<file path="config.mk">
export PLATFORM = ihp-sg13g2
export DESIGN_NAME = pipeline_ctrl
export DESIGN_NICKNAME = d
export VERILOG_FILES = /design/src/rtl/pipeline_ctrl.sv
export SDC_FILE = /design/constraint.sdc
export NUM_CORES = 1
export LEC_CHECK = 0
export ABC_AREA = 1
export BUFFER_PORTS_ARGS = -buffer_cell sg13g2_buf_4
export CORE_MARGIN = 24
export CORE_UTILIZATION = 53
export CTS_CLUSTER_DIAMETER = 60
export DETAILED_ROUTE_END_ITERATION = 7
export PLACE_DENSITY = 0.83
export SYNTH_ARGS = -nofsm -noshare
export SYNTH_HDL_FRONTEND = slang
export SYNTH_SLANG_ARGS = --single-unit
export TNS_END_PERCENT = 10
</file>
<file path="constraint.sdc">
create_clock -name clk -period 2.02 [get_ports clk]
set_clock_uncertainty 0.05 [all_clocks]
set_input_delay 0.404 -clock clk [delete_from_list [all_inputs] [get_ports clk]]
set_output_delay 0.404 -clock clk [all_outputs]
set_load 0.02 [all_outputs]
</file>
<file path="src/rtl/pipeline_ctrl.sv">
// -----------------------------------------------------------------------------
// pipeline_ctrl
//
// Hazard and stall controller for a 5-stage in-order pipeline. It resolves two
// hazards:
//   * Multi-cycle EX operations (mult/div). These freeze IF, IF/ID and ID/EX,
//     and push bubbles into EX/MEM for DIV_CYCLES consecutive cycles. One DONE
//     cycle then marks the EX result as final.
//   * Load-use hazards. When the load in EX writes a register that ID reads,
//     IF and IF/ID are frozen for one cycle and a bubble goes into ID/EX.
// A multi-cycle hold takes priority over a load-use stall.
//
// Parameters
//   DIV_CYCLES    total EX hold cycles per multi-cycle op (legal 2..64)
//   RegAddrWidth  register address width
//
// Ports
//   clk, rst         clock; synchronous active-high reset
//   ReadMem_EX       EX instruction is a load
//   target_EX        EX destination register
//   raddr_1/2_ID     ID source registers
//   re_1/2_ID        ID actually reads the matching source register
//   mc_start_EX      EX instruction is multi-cycle (held while it sits in EX)
//   stall_clr        clears stall_count (takes priority over increment)
//   is_hold_*        freeze PC / IF/ID / ID/EX
//   is_rst_*         load a bubble into ID/EX / EX/MEM
//   mc_busy          multi-cycle op in progress
//   mc_done          EX result final this cycle
//   stall_count      saturating count of cycles with is_hold_IF=1
//   state_dbg        current FSM state (0=IDLE, 1=BUSY, 2=DONE), for debug
//
// All outputs are decoded from the registered state, cnt, stall_count and the
// current inputs. While rst is high, every 1-bit output is forced to 0.
// -----------------------------------------------------------------------------
module pipeline_ctrl #(
    parameter int DIV_CYCLES   = 32,
    parameter int RegAddrWidth = 5
) (
    input  logic                    clk,
    input  logic                    rst,
    input  logic                    ReadMem_EX,
    input  logic [RegAddrWidth-1:0] target_EX,
    input  logic [RegAddrWidth-1:0] raddr_1_ID,
    input  logic [RegAddrWidth-1:0] raddr_2_ID,
    input  logic                    re_1_ID,
    input  logic                    re_2_ID,
    input  logic                    mc_start_EX,
    input  logic                    stall_clr,
    output logic                    is_hold_IF,
    output logic                    is_hold_IF_ID,
    output logic                    is_hold_ID_EX,
    output logic                    is_rst_ID_EX,
    output logic                    is_rst_EX_MEM,
    output logic                    mc_busy,
    output logic                    mc_done,
    output logic [15:0]             stall_count,
    output logic [1:0]              state_dbg
);

    typedef enum logic [1:0] {
        IDLE = 2'd0,
        BUSY = 2'd1,
        DONE = 2'd2
    } state_t;

    // The IDLE cycle that sees mc_start_EX is the first hold cycle. BUSY then
    // covers the remaining DIV_CYCLES-1, counting cnt from DIV_CYCLES-2 to 0.
    localparam logic [5:0] CNT_LOAD = 6'(DIV_CYCLES - 2);

    state_t      state;
    logic [5:0]  cnt;
    logic [15:0] stall_q;

    logic mc_hold;
    logic load_use;
    logic lu_stall;

    // ------------------------------------------------------------------ FSM
    always_ff @(posedge clk) begin
        if (rst) begin
            state <= IDLE;
            cnt   <= 6'd0;
        end else begin
            case (state)
                IDLE: begin
                    if (mc_start_EX) begin
                        state <= BUSY;
                        cnt   <= CNT_LOAD;
                    end
                end
                BUSY: begin
                    if (cnt == 6'd0) begin
                        state <= DONE;
                    end else begin
                        cnt <= cnt - 6'd1;
                    end
                end
                // DONE ignores mc_start_EX. The finishing instruction is still
                // in EX this cycle and must not retrigger.
                DONE:    state <= IDLE;
                default: state <= IDLE;
            endcase
        end
    end

    // ------------------------------------------------------- hazard decode
    assign mc_hold = !rst && (((state == IDLE) && mc_start_EX) || (state == BUSY));

    // Register 0 is hard-wired to zero, so writing it never creates a hazard.
    assign load_use = ReadMem_EX && (target_EX != '0) &&
                      ((re_1_ID && (raddr_1_ID == target_EX)) ||
                       (re_2_ID && (raddr_2_ID == target_EX)));

    // DONE must leave every hold/rst output low. So a load-use is only
    // honoured outside DONE, and only when no multi-cycle hold is active.
    assign lu_stall = !rst && !mc_hold && (state != DONE) && load_use;

    assign is_hold_IF    = mc_hold || lu_stall;
    assign is_hold_IF_ID = mc_hold || lu_stall;
    assign is_hold_ID_EX = mc_hold;
    assign is_rst_ID_EX  = lu_stall;
    assign is_rst_EX_MEM = mc_hold;
    assign mc_busy       = mc_hold;
    assign mc_done       = !rst && (state == DONE);
    assign state_dbg     = state;

    // -------------------------------------------------------- stall counter
    always_ff @(posedge clk) begin
        if (rst || stall_clr) begin
            stall_q <= 16'd0;
        end else if (is_hold_IF && (stall_q != 16'hFFFF)) begin
            stall_q <= stall_q + 16'd1;
        end
    end

    assign stall_count = stall_q;

endmodule
</file>
==> flow_metrics.tcl, run 1 <==
set metrics [dict create \
    status "finished, final reports clean" \
    peakVddDrop_mv 2.86 \
    synth_top_flop_cell "dfrbpq_1" \
    maxCapViolations 0 \
    syn_to_final_growth_pct 30.9 \
    muxShareOfSynthArea_pct 0 \
    antenna_found_initial 0 \
    endpoint_kind "output pin" \
    routed_wl_um 5470 \
    hold_path_class "flip-flop to flip-flop" \
    p_leak_nw 98.6 \
    nets 301 \
    avgViaCountPerCell 5.20 \
    grt_max_degree 9 \
    wl_per_cell_um 19.7 \
    synth_most_common_cell "nor2_1" \
    syn-cell-area_mm2 0.00274 \
    grtUsageTotal_pct 5.53 \
    grt_pass1_vias 1451 \
    hold_viol_final 0 \
    fin_area_mm2 0.00359 \
    switching_share_pct 18.8 \
    tightest_slew_ns 0.303 \
    drive_above_1_share_pct 23.1 \
    initial_core_util_pct 56.3 \
    powerDensity_mw_per_mm2 287 \
    slowest_stage "nor4_1" \
    power_mw 1.03 \
    drtIter0Drc 89 \
    cts_sinks 24 \
    synthXorXnorAreaFrac_pct 4.24 \
    cts_setup_buffers 0 \
    synthDistinctLibCells 26 \
    metal3_length_um 1980 \
    crit_family "simple AND/OR/NAND/NOR gates" \
    io_pins 47 \
    yosys.area.top_type "dfrbpq_1" \
    power_frac_clock_pct 17.8 \
    place_area_mm2 0.00351 \
    final_util_pct 73.7 \
    rsz0062_at_grt "false" \
    max_freq_mhz 538 \
    drv_fanout 0 \
    synthSimpleGateAreaFrac_pct 32.5 \
    cp_max_fo 7 \
    dieArea_mm2 0.0144 \
    setup_viol 0 \
    post-route-period-util_pct 92.0 \
    ys_seq_area_share_pct 42.9 \
    die_w_um 120 \
    cts_root_buf "buf_4" \
    num_rows 18 \
    switchingPower_uw 193 \
    grt_pass1_wl_um 8860 \
    core-area_mm2 0.00487 \
    crit_start "raddr_1_ID[0]" \
    hold_slack_ns 0.237 \
    p_seq_share_pct 66.9 \
    avgSynthCellArea_um2 13.4 \
    postSynthCellCount 204 \
    p_comb_share_pct 15.2 \
    yosys-top-cells-area "dfrbpq_1 43%, nor2_1 8.7%, nand2_1 7.7%" \
    arrival_ns 1.40 \
    gp_congestion 0.487 \
    clock_path_buffers 2 \
    ys_seq_elements 24 \
    die_y_um 120 \
    stdcell_count 277 \
    cts_tree "done" \
    ff2ff_setup_slack_ns 0.22 \
    port_buffers 46 \
    cts_resized 0 \
    ant_nets 0 \
    drc 0 \
    grt.overflow.total 0 \
    timing_worst_setup_path_type "primary input to output pin" \
    antenna-diode-count 0 \
    h-tree-depth 2 \
    clk_pin_slew_worst_paths_ns 0.04 \
    timing.setup.tns_ns 0 \
    cp_num_buf_inv 5 \
    dp_slack_ns 0.171 \
    dr.pass1.iters 4 \
    synth-compound-area-share_pct 10.1 \
    p_int_uw 834 \
    dp_hpwl_um 4720 \
    cp_slowest_stage_delay_ns 0.18 \
    cts_hold_buf 0 \
    synth_top_area_share_pct 42.9 \
    cts_buffers 5 \
    min_from "cnt[5]$_SDFFE_PP0P_" \
    metal4WireLength_um 88 \
    synth_comb_area_leader "simple AND/OR/NAND/NOR gates" \
    placed_cells 272 \
    path_cells "buf_4 > inv_1 > nor2_1 > nor4_1 > nand4_1 > nand2_1 > nand2_1 > inv_1 > nor2_1 > inv_2 > buf_4" \
    critPathLaunchType "primary input" \
    tap_cells 0 \
    fin_crit_ns 1.86 \
    wl_metal2_um 3380 \
    vias 1440 \
    required_ns 1.57 \
    n_fill_cell 248 \
    slew_viol_final 0 \
    r2r_start "stall_count[1]$_SDFFE_PP0P_" \
    max_slew_margin_pct 87.9 \
    clk_latency_ns 0.19 \
    worst_slack_ns 0.162 \
    synthTopCellsByCount "33 x nor2_1, 30 x inv_1, 29 x nand2_1" \
    yosysWarningCount 1 \
]
## worst reg2reg max path, stage delays in order (launching register included)
cell and delay, ns:
dfrbpq_1 0.23, nand2_2 0.09, nor3_2 0.13, nand4_1 0.17
nor3_2 0.16, nand3_1 0.19, nor3_2 0.10, nand3_1 0.21
buf_1 0.16, nand2_1 0.06, nand2_1 0.05, a21oi_1 0.07
## final timing paths
check	end	cells after the start
worst max-delay path	is_hold_IF_ID	11
worst min-delay path	cnt[5]$_SDFFE_PP0P_	1
worst max register to register	stall_count[7]$_SDFFE_PP0P_	11
worst min register to register	cnt[5]$_SDFFE_PP0P_	1
## cells in the final DEF, fill, tap and decap left out, types with 5 or more instances in the layout
master,synthesis,layout
nand3_1,13,13
a21oi_1,15,15
nand2_2,5,5
xnor2_1,7,7
inv_1,30,30
buf_4,2,51
dfrbpq_1,24,24
nor2b_1,5,5
tiehi,1,24
nor2_1,33,33
o21ai_1,9,9
nand2_1,29,29
buf_1,3,5
## registers in the layout, indices dropped and copies added, names as in the netlist
name,cells
state_dbg,2
cnt,6
stall_count,16
## final cells by class
class                      instances  area (um^2)  area share (%)
multi-input combinational        141         1280            35.8
sequential                        24         1180            32.8
timing repair buffer              51          704            19.6
inverter                          32          178            4.96
tie                               24          174            4.86
clock buffer                       5         72.6            2.02
## logic make-up (layout without fill, tap and decap cells)
logic type | Yosys count | after routing
AO/OA/AOI/OAI | 28 | 28
XOR/XNOR | 8 | 8
buffers and inverters | 38 | 88
flip-flops | 24 | 24
other | 1 | 24
AND/OR/NAND/NOR | 105 | 105
## power groups by stage
stage               logic (mW)  clock network, mW  registers (mW)
floorplan               0.0902                  0           0.696
global placement         0.152                  0           0.695
detailed placement       0.156                  0           0.696
CTS                      0.156              0.191           0.687
global route             0.176              0.207           0.689
finish                   0.157              0.183           0.688
## per-layer routing
metal / part of all wire, % / track usage [%]
Metal4: 1.6 / 0
Metal3: 36 / 7.54
Metal5: 0.42 / 0
Metal2: 62 / 15.6
Note: power is estimated with default switching activity, not from simulation.
==> inputs of run 2 (changes only) <==
GPL_TIMING_DRIVEN = 0   (was unset)
==> run 2 against run 1 <==
Worst hold slack lost 0.00059 ns; non-clock buffer count increased by 5; clock power up 4%; die area unchanged; sequential power hardly changed.
==> flow_metrics.tcl, run 2 (synthesized netlist as in run 1, its figures left out) <==
set metrics [dict create \
    status "finished, final reports clean" \
    wl_per_cell_um 20.0 \
    hold_slack_ns 0.236 \
    cts_root_buf "buf_4" \
    cts_hold_buf 0 \
    cp_slowest_stage_delay_ns 0.23 \
    setup_viol 0 \
    dr.pass1.iters 4 \
    gp_congestion 0.483 \
    h-tree-depth 2 \
    clock_path_buffers 2 \
    grt_pass1_vias 1484 \
    p_seq_share_pct 66.2 \
    stdcell_count 282 \
    routed_wl_um 5650 \
    grtUsagemetal2_pct 15.7 \
    required_ns 2.04 \
    maxCapViolations 0 \
    grt_pass1_wl_um 8950 \
    arrival_ns 1.86 \
    power_mw 1.04 \
    core-area_mm2 0.00487 \
    antenna_found_initial 0 \
    switchingPower_uw 202 \
    max_slew_margin_pct 91.8 \
    nets 306 \
    dieArea_mm2 0.0144 \
    die_y_um 120 \
    grtUsagemetal3_pct 7.87 \
    p_leak_nw 91.6 \
    rsz0062_at_grt "false" \
    placed_cells 276 \
    peakVddDrop_mv 4.00 \
    fin_crit_ns 1.84 \
    tightest_slew_ns 0.205 \
    grt_max_degree 9 \
    avgViaCountPerCell 5.13 \
    grt.overflow.total 0 \
    syn_to_final_growth_pct 34.3 \
    slew_viol_final 0 \
    power_frac_clock_pct 18.3 \
    drive_above_1_share_pct 24.1 \
    final_common_cell "buf_4" \
    vias 1446 \
    critPathLaunchType "flip-flop" \
    cts_buffers 5 \
    port_buffers 46 \
    p_comb_share_pct 15.5 \
    p_int_uw 837 \
    n_fill_cell 254 \
    max_freq_mhz 544 \
    drc 0 \
    final_util_pct 75.6 \
    hold_viol_final 0 \
    top_usage_layer "Metal2" \
    slowest_stage "dfrbpq_1" \
    timing.setup.tns_ns 0 \
    path_cells "nand2_2 > nor3_2 > nand4_1 > nor3_2 > nand3_1 > nor3_2 > nand3_1 > buf_4 > buf_16 > buf_1 > nand3_1 > nand2_1 > nor2b_1" \
    dp_hpwl_um 4710 \
    powerDensity_mw_per_mm2 282 \
    grtUsageTotal_pct 5.66 \
    post-route-period-util_pct 91.0 \
    initial_core_util_pct 56.3 \
    num_rows 18 \
    hold_path_class "flip-flop to flip-flop" \
    metal3_length_um 2100 \
    tap_cells 0 \
    io_pins 47 \
    clk_pin_slew_worst_paths_ns 0.04 \
    die_w_um 120 \
    cts_tree "done" \
    metal4WireLength_um 123 \
    clk_latency_ns 0.20 \
    cts_sinks 24 \
    use_metal4_pct 0 \
    ant_nets 0 \
    layout_common_cells "53 x buf_4, 32 x nor2_1, 30 x inv_1" \
    cp_max_fo 8 \
    drv_fanout 0 \
    switching_share_pct 19.4 \
    timing_worst_setup_path_type "flip-flop to flip-flop" \
    drtIter0Drc 56 \
    wl_metal2_um 3430 \
    antenna-diode-count 0 \
    largest_reg_flops 16 \
    endpoint_kind "flip-flop" \
]
run 2: area by class of cell:
| class | count | area (um^2) | area share (%) |
|---|---|---|---|
| Multi-Input combinational cell | 141 | 1290 | 35.0 |
| Sequential cell | 24 | 1180 | 32.0 |
| Timing Repair Buffer | 50 | 697 | 18.9 |
| Inverter | 32 | 178 | 4.83 |
| Tie cell | 24 | 174 | 4.73 |
| Buffer | 6 | 96.2 | 2.61 |
| Clock buffer | 5 | 72.6 | 1.97 |
run 2: worst paths after layout:
kind | start | to | slack [ns] | cells past startpoint
max reg2reg | stall_count[1]$_SDFFE_PP0P_ | stall_count[8]$_SDFFE_PP0P_ | 0.18 | 13
min reg2reg | cnt[5]$_SDFFE_PP0P_ | cnt[5]$_SDFFE_PP0P_ | 0.24 | 1
min | cnt[5]$_SDFFE_PP0P_ | cnt[5]$_SDFFE_PP0P_ | 0.24 | 1
max | stall_count[1]$_SDFFE_PP0P_ | stall_count[8]$_SDFFE_PP0P_ | 0.18 | 13
run 2: repair_timing:
item	CTS	global route
endpoints found under the setup margin	0	3
setup buffers	0	1
resized for setup	0	1
run 2: metrics by stage:
step	area [um^2]	setup WS (ns)
after floorplan	2910	0.231
after global placement	3570	0.0922
after detailed placement	3600	0.0746
after CTS	3670	0.130
after global routing	3680	0.0237
final	3680	0.182
run 2: per-layer routing:
layer	vias up	share of wire (%)
Metal5	-	0
Metal4	0	2.2
Metal3	32	37
Metal2	610	61
Metal1	804	-
run 2: power groups by stage:
stage	logic, mW	clock network [mW]	registers [mW]
2_1_floorplan	0.0902	0	0.696
3_3_place_gp	0.154	0	0.695
3_5_place_dp	0.159	0	0.695
4_1_cts	0.161	0.194	0.688
5_1_grt	0.180	0.212	0.689
6_report	0.161	0.190	0.688
run 2: critical path, delay by kind of cell (launching register included):
family / cells / cell delay (ns)
simple gates: 10 / 1.10
buf+inv: 3 / 0.35
flops: 1 / 0.23
==> inputs of run 3 (changes only) <==
CELL_PAD_IN_SITES_DETAIL_PLACEMENT = 0   (was unset)
CELL_PAD_IN_SITES_GLOBAL_PLACEMENT = 1   (was unset)
CORE_UTILIZATION = 40   (was 53)
CTS_BUF_LIST = sg13g2_buf_16   (was unset)
SETUP_SLACK_MARGIN = 0.4   (was unset)
==> run 3 against run 2 <==
Register-to-register slack got worse by 0.04 ns; first-iteration DRC count is 20% higher; maximum frequency decreased by 2.1%; utilization is 10 points lower; design area grew 16%; worst setup slack got worse by 0.040 ns; sequential power about the same; critical path depth is 9 higher; die area up 19%; sequential cell count unchanged; clock power grew to 2.6 times the previous value; total power increased by 32%; critical endpoint is now stall_count[3]$_SDFFE_PP0P_.
==> flow_metrics.tcl, run 3 (synthesized netlist as in run 1, its figures left out) <==
set metrics [dict create \
    status "finished, final reports clean" \
    p_int_mw 1.12 \
    arrival_ns 1.84 \
    ant_nets 0 \
    slowest_stage "dfrbpq_2" \
    tightest_slew_ns 0.232 \
    crit_top_cell "buf_1" \
    maxCapViolations 0 \
    drive_above_1_share_pct 27.2 \
    grt_pass1_vias 1591 \
    cts_buffers 5 \
    post-route-period-util_pct 93.0 \
    cp_slowest_stage_delay_ns 0.18 \
    core-area_mm2 0.00655 \
    cts_sinks 24 \
    layout_common_cells "45 x buf_4, 42 x buf_1, 30 x nor2_1" \
    p_seq_share_pct 50.4 \
    port_buffers 46 \
    antenna_found_initial 0 \
    num_rows 21 \
    endpoint_kind "flip-flop" \
    final_common_cell "buf_4" \
    routed_wl_um 6430 \
    cts_hold_buf 0 \
    powerDensity_mw_per_mm2 321 \
    syn_to_final_growth_pct 56.0 \
    max_freq_mhz 532 \
    die_y_um 131 \
    timing.setup.tns_ns 0 \
    cts_tree "done" \
    hold_viol_final 0 \
    power_frac_clock_pct 36.4 \
    tap_cells 0 \
    power_mw 1.37 \
    initial_core_util_pct 41.8 \
    antenna-diode-count 0 \
    place_area_mm2 0.00363 \
    switching_share_pct 18.1 \
    wl_per_cell_um 19.9 \
    die_w_um 131 \
    peakVddDrop_mv 4.37 \
    h-tree-depth 2 \
    n_fill_cell 342 \
    grtUsageTotal_pct 5.10 \
    dr.pass1.iters 4 \
    drc 0 \
    max_slew_margin_pct 90.7 \
    clk_latency_ns 0.13 \
    p_leak_nw 174 \
    final_util_pct 65.2 \
    p_comb_share_pct 13.2 \
    clk_pin_slew_worst_paths_ns 0.02 \
    slew_viol_final 0 \
    dieArea_mm2 0.0171 \
    largest_reg_flops 16 \
    setup_viol 0 \
    path_cells "nand2_2 > buf_1 > buf_1 > buf_1 > buf_2 > buf_1 > buf_2 > buf_1 > buf_1 > buf_1 > buf_1 > buf_1 > buf_1 > buf_1 > buf_1 > buf_1 > buf_2 > buf_1 > buf_2 > nor3_2 > a21oi_2 > nor2_2" \
    multi_input_area_mm2 0.00134 \
    critPathLaunchType "flip-flop" \
    final-seq-area_mm2 0.00118 \
    grt.overflow.total 0 \
    drtIter0Drc 67 \
    cts_root_buf "buf_16" \
    grt_max_degree 9 \
    grt_pass1_wl_um 9890 \
    crit_family "buffers and inverters" \
    fin_area_mm2 0.00427 \
    dp_hpwl_um 4660 \
    cp_max_fo 2 \
    vias 1585 \
    cp_num_buf_inv 18 \
    fin_crit_ns 1.88 \
    nets 347 \
    timing_worst_setup_path_type "flip-flop to flip-flop" \
    required_ns 1.98 \
    drv_fanout 0 \
    avgViaCountPerCell 4.91 \
    rsz0062_at_grt "true" \
    switchingPower_uw 248 \
    gp_congestion 0.490 \
    clock_path_buffers 2 \
    hold_path_class "flip-flop to flip-flop" \
    io_pins 47 \
]
-- run 3: changes by cell type in the layout (fill, tap and decap cells not counted), sizes merged --
cell and change:
buf +41
-- run 3: path summary, 6_finish.rpt --
| kind | start | endpoint | slack [ns] | depth (start not counted) |
|---|---|---|---|---|
| max | stall_count[1]$_SDFFE_PP0P_ | stall_count[3]$_SDFFE_PP0P_ | 0.14 | 22 |
| min | cnt[5]$_SDFFE_PP0P_ | cnt[5]$_SDFFE_PP0P_ | 0.23 | 1 |
| max reg2reg | stall_count[1]$_SDFFE_PP0P_ | stall_count[3]$_SDFFE_PP0P_ | 0.14 | 22 |
| min reg2reg | cnt[5]$_SDFFE_PP0P_ | cnt[5]$_SDFFE_PP0P_ | 0.23 | 1 |
-- run 3: repair_timing --
action,in CTS,in global routing
setup buffers,41,1
resized for setup,12,9
pin swaps,11,4
endpoints found under the setup margin,18,22
-- run 3: worst reg2reg max path, delay by kind of cell, from the launching register on --
| kind | cells | stage delay, ns |
|---|---|---|
| buf+inv | 18 | 1.23 |
| simple gates | 3 | 0.22 |
| flops | 1 | 0.18 |
| compound gates | 1 | 0.08 |
-- run 3: routing by layer --
| metal | wire [um] | part of all wire [%] | vias to the layer above | global-route usage, % |
|---|---|---|---|---|
| Metal1 | - | - | 882 | - |
| Metal3 | 2460 | 38 | 35 | 7.20 |
| Metal5 | 0 | 0 | - | 0 |
| Metal2 | 3780 | 59 | 668 | 14.0 |
| Metal4 | 192 | 3.0 | 0 | 0 |
-- run 3: final cells by class --
| type | instances | share of cell area, % |
|---|---|---|
| Multi-Input combinational cell | 141 | 31.3 |
| Buffer | 6 | 2.63 |
| Tie cell | 24 | 4.07 |
| Inverter | 32 | 4.41 |
| Sequential cell | 24 | 27.6 |
| Timing Repair Buffer | 91 | 24.6 |
| Clock buffer | 5 | 5.31 |
-- run 3: power by group through the flow --
| stage | logic, mW | clock network, mW | registers [mW] |
|---|---|---|---|
| 2_1_floorplan | 0.0950 | 0 | 0.696 |
| 3_3_place_gp | 0.162 | 0 | 0.695 |
| 3_5_place_dp | 0.164 | 0 | 0.696 |
| 4_1_cts | 0.179 | 0.507 | 0.691 |
| 5_1_grt | 0.203 | 0.520 | 0.694 |
| 6_report | 0.181 | 0.500 | 0.691 |
-- run 3: metrics by stage --
| stage | setup slack [ns] | std cells | hold WS [ns] |
|---|---|---|---|
| 6_report | 0.141 | 323 | 0.230 |
| 5_1_grt | 0.0391 | 323 | 0.235 |
| 4_1_cts | 0.304 | 322 | 0.233 |
| 3_5_place_dp | 0.138 | 276 | 0.226 |
| 3_3_place_gp | 0.171 | 273 | 0.228 |
| 2_1_floorplan | 0.411 | 227 | 0.215 |
